## src/rtl/mips_pkg.sv

```systemverilog
// Shared MIPS definitions: default datapath widths, architectural register
// numbers and the destination-register select used ahead of the register file.
package mips_pkg;

  localparam int unsigned DATA_W_DEF = 32;
  localparam int unsigned ADDR_W_DEF = 5;

  localparam int unsigned REG_ZERO = 0;
  localparam int unsigned REG_GP   = 28;
  localparam int unsigned REG_SP   = 29;
  localparam int unsigned REG_RA   = 31;

  typedef enum logic [1:0] {
    REG_DST_RT = 2'b00,
    REG_DST_RD = 2'b01,
    REG_DST_RA = 2'b10
  } reg_dst_e;

  // Destination-select mux: I-type writes rt, R-type writes rd, jal writes $ra.
  function automatic logic [ADDR_W_DEF-1:0] dest_reg(input reg_dst_e sel,
                                                     input logic [ADDR_W_DEF-1:0] rt,
                                                     input logic [ADDR_W_DEF-1:0] rd);
    logic [ADDR_W_DEF-1:0] r;
    r = rt;
    case (sel)
      REG_DST_RT: r = rt;
      REG_DST_RD: r = rd;
      REG_DST_RA: r = ADDR_W_DEF'(REG_RA);
      default:    r = rt;
    endcase
    return r;
  endfunction

endpackage

```

## src/rtl/banco_registradores_bypass_mux.sv

```systemverilog
// Per-port write-before-read forwarding: selects the in-flight write data when
// the read address matches an active write; address 0 always reads zero.
module bypass_mux
  import mips_pkg::*;
#(
  parameter int unsigned DATA_W = DATA_W_DEF,
  parameter int unsigned ADDR_W = ADDR_W_DEF
) (
  input  logic [ADDR_W-1:0] rd_addr,
  input  logic              wr_en,
  input  logic [ADDR_W-1:0] wr_addr,
  input  logic [DATA_W-1:0] wr_data,
  input  logic [DATA_W-1:0] stored_data,
  output logic [DATA_W-1:0] rd_data
);

  always_comb begin
    rd_data = stored_data;
    if (rd_addr == ADDR_W'(REG_ZERO)) begin
      rd_data = '0;
    end else if (wr_en && (rd_addr == wr_addr)) begin
      rd_data = wr_data;
    end
  end

endmodule

```

## src/rtl/banco_registradores.sv

```systemverilog
// MIPS register file: 2 combinational read ports with write bypass, 1 write
// port, a non-bypassed debug port, and per-register reset values for $gp/$sp.
module banco_registradores
  import mips_pkg::*;
#(
  parameter int unsigned        DATA_W  = DATA_W_DEF,
  parameter int unsigned        ADDR_W  = ADDR_W_DEF,
  parameter logic [DATA_W-1:0]  SP_INIT = DATA_W'(32'h0000_3FFC),
  parameter logic [DATA_W-1:0]  GP_INIT = DATA_W'(32'h0000_1800)
) (
  input  logic              clk,
  input  logic              rst_n,
  input  logic              reg_write,
  input  logic [ADDR_W-1:0] write_reg,
  input  logic [DATA_W-1:0] write_data,
  input  logic [ADDR_W-1:0] read_reg1,
  input  logic [ADDR_W-1:0] read_reg2,
  output logic [DATA_W-1:0] read_data1,
  output logic [DATA_W-1:0] read_data2,
  input  logic [ADDR_W-1:0] dbg_reg,
  output logic [DATA_W-1:0] dbg_data
);

  localparam int unsigned NREGS = 1 << ADDR_W;

  logic [DATA_W-1:0] regs [NREGS];
  logic              we;
  logic              fwd_en;

  // Writes to register 0 are dropped here, so its flop holds its reset zero.
  assign we     = reg_write && (write_reg != ADDR_W'(REG_ZERO));
  assign fwd_en = we && rst_n;

  // Flop array rather than RAM: $gp and $sp need non-zero asynchronous reset values.
  always_ff @(posedge clk or negedge rst_n) begin
    if (!rst_n) begin
      for (int unsigned i = 0; i < NREGS; i++) begin
        if (i == REG_GP) begin
          regs[i] <= GP_INIT;
        end else if (i == REG_SP) begin
          regs[i] <= SP_INIT;
        end else begin
          regs[i] <= '0;
        end
      end
    end else begin
      for (int unsigned i = 0; i < NREGS; i++) begin
        if (we && (write_reg == ADDR_W'(i))) begin
          regs[i] <= write_data;
        end
      end
    end
  end

  bypass_mux #(
    .DATA_W (DATA_W),
    .ADDR_W (ADDR_W)
  ) u_bypass1 (
    .rd_addr     (read_reg1),
    .wr_en       (fwd_en),
    .wr_addr     (write_reg),
    .wr_data     (write_data),
    .stored_data (regs[read_reg1]),
    .rd_data     (read_data1)
  );

  bypass_mux #(
    .DATA_W (DATA_W),
    .ADDR_W (ADDR_W)
  ) u_bypass2 (
    .rd_addr     (read_reg2),
    .wr_en       (fwd_en),
    .wr_addr     (write_reg),
    .wr_data     (write_data),
    .stored_data (regs[read_reg2]),
    .rd_data     (read_data2)
  );

  assign dbg_data = regs[dbg_reg];

endmodule

```

## config.mk

```make
export PLATFORM = ihp-sg13g2
export DESIGN_NAME = banco_registradores
export DESIGN_NICKNAME = d
export VERILOG_FILES = /design/src/rtl/mips_pkg.sv /design/src/rtl/banco_registradores_bypass_mux.sv /design/src/rtl/banco_registradores.sv
export SDC_FILE = /design/constraint.sdc
export NUM_CORES = 2
export LEC_CHECK = 0
export ABC_CLOCK_PERIOD_IN_PS = 6200
export BUFFER_PORTS_ARGS = -buffer_cell sg13g2_buf_1
export CAP_MARGIN = 15
export CORE_MARGIN = 20
export CORE_UTILIZATION = 45
export DETAILED_ROUTE_END_ITERATION = 16
export PLACE_DENSITY_LB_ADDON = 0.12
export SYNTH_ARGS = -nofsm -noshare
export SYNTH_HDL_FRONTEND = slang
export SYNTH_SLANG_ARGS = --single-unit
export TNS_END_PERCENT = 20
```

## constraint.sdc

```tcl
create_clock -name clk -period 6.2 [get_ports clk]
set_clock_uncertainty 0.05 [all_clocks]
set_input_delay 1.86 -clock clk [delete_from_list [all_inputs] [get_ports clk]]
set_output_delay 1.86 -clock clk [all_outputs]
set_load 0.01 [all_outputs]
```

# After elaboration in Yosys (flattened, before gate mapping)

Cells that the tools add are included.

Flip-flop bits (word level): 1024
Input bits: 55
Logic and storage cells: 124
Output and inout port bits: 96

Order comparisons: 3
Multiplexer cells: 13
Bitwise operators: 3
Reduce and logical (&&, ||, !) cells: 40
Eq/ne operators: 33

Operators with widths:

| operator                                            | count |
|---|---|
| binary-select mux 32 bit (select 5 bit)             | 3 |
| 2-to-1 mux 32 bit                                   | 10 |
| equality test 5 bit, second input constant          | 16 |
| equality test 5 x 4 -> 1 bit, second input constant | 8 |
| logical AND 1 bit                                   | 36 |
| equality test 5 x 3 -> 1 bit, second input constant | 4 |
| >= comparator 6 bit, second input constant          | 3 |
| inverter 5 -> 6 bit                                 | 3 |
| zero test 5 bit                                     | 3 |
| equality test 5 x 2 -> 1 bit, second input constant | 2 |
| equality test 5 bit                                 | 2 |
| equality test 5 x 1 -> 1 bit, second input constant | 1 |
| nonzero test 5 bit                                  | 1 |

# Longest topological paths before layout

Depth in word-level cells: 6
Depth in mapped cells: 10

# By module

A second synthesis with hierarchy kept.

Cell total of the unflattened synthesis: 4783
Area, all modules: 117774.1 um2

Modules (own cells, without submodules):

| module              | times used | area an instance (um2) | cells each |
|---|---|---|---|
| banco_registradores | 1          | 115495.3               | 4535 |
| bypass_mux          | 2          | 1139.4                 | 124 |

# Worst setup path after synthesis

OpenSTA, ideal clock, no wires.

Path kind: input -> output
Start point: input dbg_reg[2]
End point: output dbg_data[19]
Stages on the path: 7
Data required time: 4.290 ns
Data arrival time: 2.771 ns
Path slack: 1.519 ns
Buffers on the path: 4
Cells stage by stage: buf_4 > buf_8 > buf_8 > buf_8 > mux4_1 > mux4_1 > mux2_1

Word-level cells in the longest chain between the ends: 4

Ends and longest elaborated chain:

| what                                                  | line                      | source |
|---|---|---|
| start: declaration                                    | banco_registradores.sv:20 | `input logic [ADDR_W-1:0] dbg_reg,` |
| inverter 5 -> 6 bit (not written as such)             | banco_registradores.sv:79 | `assign dbg_data = regs[dbg_reg];` |
| binary-select mux 32 bit (select 5 bit)               | banco_registradores.sv:79 |  |
| 2-to-1 mux 32 bit (not written as such) (2 in series) | banco_registradores.sv:79 |  |
| end: declaration                                      | banco_registradores.sv:21 | `output logic [DATA_W-1:0] dbg_data` |

Every way passes these cells. The select of a mux whose other input is x is not followed.

# Worst setup path after layout

Start point: input read_reg2[0]
End point: output read_data2[13]

Word-level cells in the longest chain between the ends: 6
Elaborated cells between the ends (all ways): 9
Classes of those cells: eq/ne (1); mux (5); bitwise (1); reduce/logical (2)

Ends and longest elaborated chain:

| what                                                  | line                                 | source |
|---|---|---|
| start: declaration                                    | banco_registradores.sv:17            | `input logic [ADDR_W-1:0] read_reg2,` |
| inverter 5 -> 6 bit (not written as such)             | banco_registradores.sv:75            | `.stored_data (regs[read_reg2]),` |
| binary-select mux 32 bit (select 5 bit)               | banco_registradores.sv:75            |  |
| 2-to-1 mux 32 bit (not written as such) (2 in series) | banco_registradores.sv:75            |  |
| 2-to-1 mux 32 bit                                     | banco_registradores_bypass_mux.sv:21 | `end else if (wr_en && (rd_addr == wr_addr)) begin` |
| 2-to-1 mux 32 bit *                                   | banco_registradores_bypass_mux.sv:19 | `if (rd_addr == ADDR_W'(REG_ZERO)) begin` |
| end: declaration                                      | banco_registradores.sv:19            | `output logic [DATA_W-1:0] read_data2,` |

Mark *: on every way between the ends. The rest lies on a longest branch, timed or not. The select of a mux whose other input is x is not followed.

==> impl_metrics.ini <==
[floorplanning]
rows = 134
die_h_um = 551
pin_count = 151
tap_cells = 0
die_area_mm2 = 0.303
core_area_mm2 = 0.258
dieWidth_um = 551
initial_core_util_pct = 45.4

[cells_and_area]
drive_gt1_share_pct = 8.13
largest_register_ffs = 992
largest-register = regs
final_core_util_pct = 48.6
final_nets = 5563
reg.largest.list = regs (992)
syn2layout_area_growth_pct = 6.90
fill_cells = 13973

[pwr]
power.density_mw_per_mm2 = 166
p_leak_nw = 9220
ir_drop_v = 0.00235
power_w = 0.0209

[synthesis]
synth.area.top_cells = dfrbpq_1 (41%), mux4_1 (21%), mux2_1 (18%)
synthDominantCellAreaShare_pct = 41.4
synth_nets = 4819
netlist_area_mm2 = 0.117
seq_area_frac_synth_pct = 41.4
ys_ff_latch = 992
synth_warnings = 1
synth_top_area_cell = dfrbpq_1
synthCells = 4764
yosysUniqueCellTypes = 38
avgSynthCellArea_um2 = 24.6

[worst_hold_path]
hold_class = flop to flop

[sta]
drv_fanout = 1
drv_slew = 0
fmax_mhz = 168
final.setup.tns_ns = 0
max_slew_margin_pct = 46.8
finalSetupViolations = 0
final_hold_viol_count = 0
worstMarginPinSlew_ns = 1.33
rsz0062_at_grt = no
min_period_over_period_pct = 96.1
period_needed_ns = 5.96

[route]
dr_wl_metal3_um = 173000
wl_metal2_um = 166000
drtIter0Drc = 3217
detail_route.first_pass.iterations = 5
metal4WireLength_um = 16000
ant_nets = 0
vias = 46482
wl_per_cell_um = 64.6
drt_wl_total_um = 356000
drc_errors = 0
viasPerCell = 8.43

[setup_path]
cp_cell_sequence = buf_1 > buf_1 > buf_1 > mux4_1 > mux2_1 > a221oi_1 > a22oi_1 > buf_1 > buf_1
slowest_delay_ns = 0.34
start_kind = primary input
arrival_ns = 4.05
cp.required_ns = 4.29
critPathBufInv = 5
path_delay_family = buffers and inverters
cpMostUsedCell = buf_1
crit_type = primary input to primary output
worstPathMaxFanout = 7
end_kind = primary output
crit_slowest_cell = buf_1

[clock_network]
numCtsBuffers = 173
post-cts-setup-buffers = 0
cts-htree-levels = 5
root_buffer = buf_16
clock_sinks = 992
ctsHoldBuffers = 0
cts_tree = done
clkTransAtPathRegs_ns = 0.02
clock_latency_ns = 0.42
cts.path.max_buffers = 4

[grt]
grt_pass1_wl_um = 480000
grt_antenna_before_repair = 8
grt_max_degree = 17
grt_usage_pct = 14.7
overflow = 0
grt_pass1_vias = 47407

[place]
dp_hpwl_um = 269000
place_congestion = 0.523
port_buffers = 150

[run_status]
outcome = finished, violations left
violations = max-fanout violations

[run]
cap_violations = 0
-- tightest hold or removal path, stage by stage (launching register included) --
cell and delay (ns):
dfrbpq_1 0.17, nor2_1 0.06, a21oi_1 0.04
-- routing by layer --
metal | vias up | global-route usage, % | share of wire [%]
Metal1 | 21179 | - | -
Metal2 | 23609 | 32.8 | 47
Metal3 | 1649 | 25.7 | 49
Metal4 | 45 | 0.768 | 4.5
Metal5 | - | 0.0709 | 0.22
-- cell usage in the layout, fill, tap and decap left out, types with 49 or more instances in the layout --
master    synthesis  layout
buf_4           141      50
buf_2            83     147
inv_1            72      72
or2_1            50      50
dfrbpq_1        992     992
a22oi_1          61      61
mux2_1         1187    1187
buf_16            8     178
a221oi_1         99      99
o21ai_1         180     180
nand2_1         155     155
nand2b_1         49      49
mux4_1          661     661
buf_1           141     944
nor3_1           97      97
a21oi_1          79      78
nor2_1          210     210
-- power by group --
| group | switching, W | internal (W) | total (W) |
|---|---|---|---|
| logic | 0.00138 | 0.00195 | 0.00333 |
| registers | 0.000891 | 0.0103 | 0.0112 |
| clock network | 0.00219 | 0.00416 | 0.00635 |
| total | 0.00446 | 0.0164 | 0.0209 |
-- cells by family (layout without fill, tap and decap cells) --
group           count (synthesis)  count (layout)  share of synthesized area, %
simple gates                  796             796                          6.14
mux                          1848            1848                          39.8
xor+xnor                       10              10                         0.124
buf+inv                       671            1417                          8.44
other cells                     0               2                             0
compound gates                447             447                          4.09
flops                         992             992                          41.4
-- path summary, 6_finish.rpt --
| path | from | to | slack (ns) | cells after the start |
|---|---|---|---|---|
| hold reg to reg | regs[69] | regs[69] | 0.25 | 2 |
| hold / removal | regs[69] | regs[69] | 0.25 | 2 |
| min in group asynchronous | rst_n | regs[938] | 1.81 | 1 |
| max in group asynchronous | rst_n | regs[148] | 1.73 | 10 |
| setup reg to reg | regs[227] | regs[227] | 5.64 | 2 |
| setup / recovery | read_reg2[0] | read_data2[13] | 0.24 | 9 |
-- Yosys cell counts (all sizes together) --
cell,n
a21o,27
a21oi,80
a221oi,99
a22oi,61
and2,18
and3,6
and4,5
buf,599
dfrbpq,992
inv,72
mux2,1187
mux4,661
nand2,158
nand2b,52
nand3,35
nand3b,6
nand4,10
nor2,224
nor2b,37
nor3,105
nor4,32
o21ai,180
or2,50
or3,40
or4,18
xnor2,2
xor2,8
-- repair_timing --
item | CTS | global route
endpoints found under the setup margin | 1 | 1
gates cloned | 0 | 0
hold endpoints to repair | 0 | 0
resized for setup | 1 | 1
pin swaps | 0 | 1
-- cell type report --
| class | count | area (um^2) | area share (%) |
|---|---|---|---|
| sequential | 992 | 48600 | 38.7 |
| timing repair buffer | 1168 | 9570 | 7.63 |
| antenna | 2 | 10.9 | 0.00868 |
| multi-input combinational | 3101 | 58900 | 46.9 |
| inverter | 72 | 392 | 0.312 |
| clock buffer | 177 | 8030 | 6.40 |
-- through the flow --
stage	std cells	hold slack [ns]	area, um^2	setup slack [ns]
floorplan	4764	0.231	117000	1.52
CTS	5510	0.253	125000	0.0579
global placement	5333	0.244	117000	-0.00346
finish	5512	0.253	125000	0.242
global route	5510	0.261	125000	0.00499
detailed placement	5333	0.245	117000	-0.00207
(Power assumes the default switching activity.)
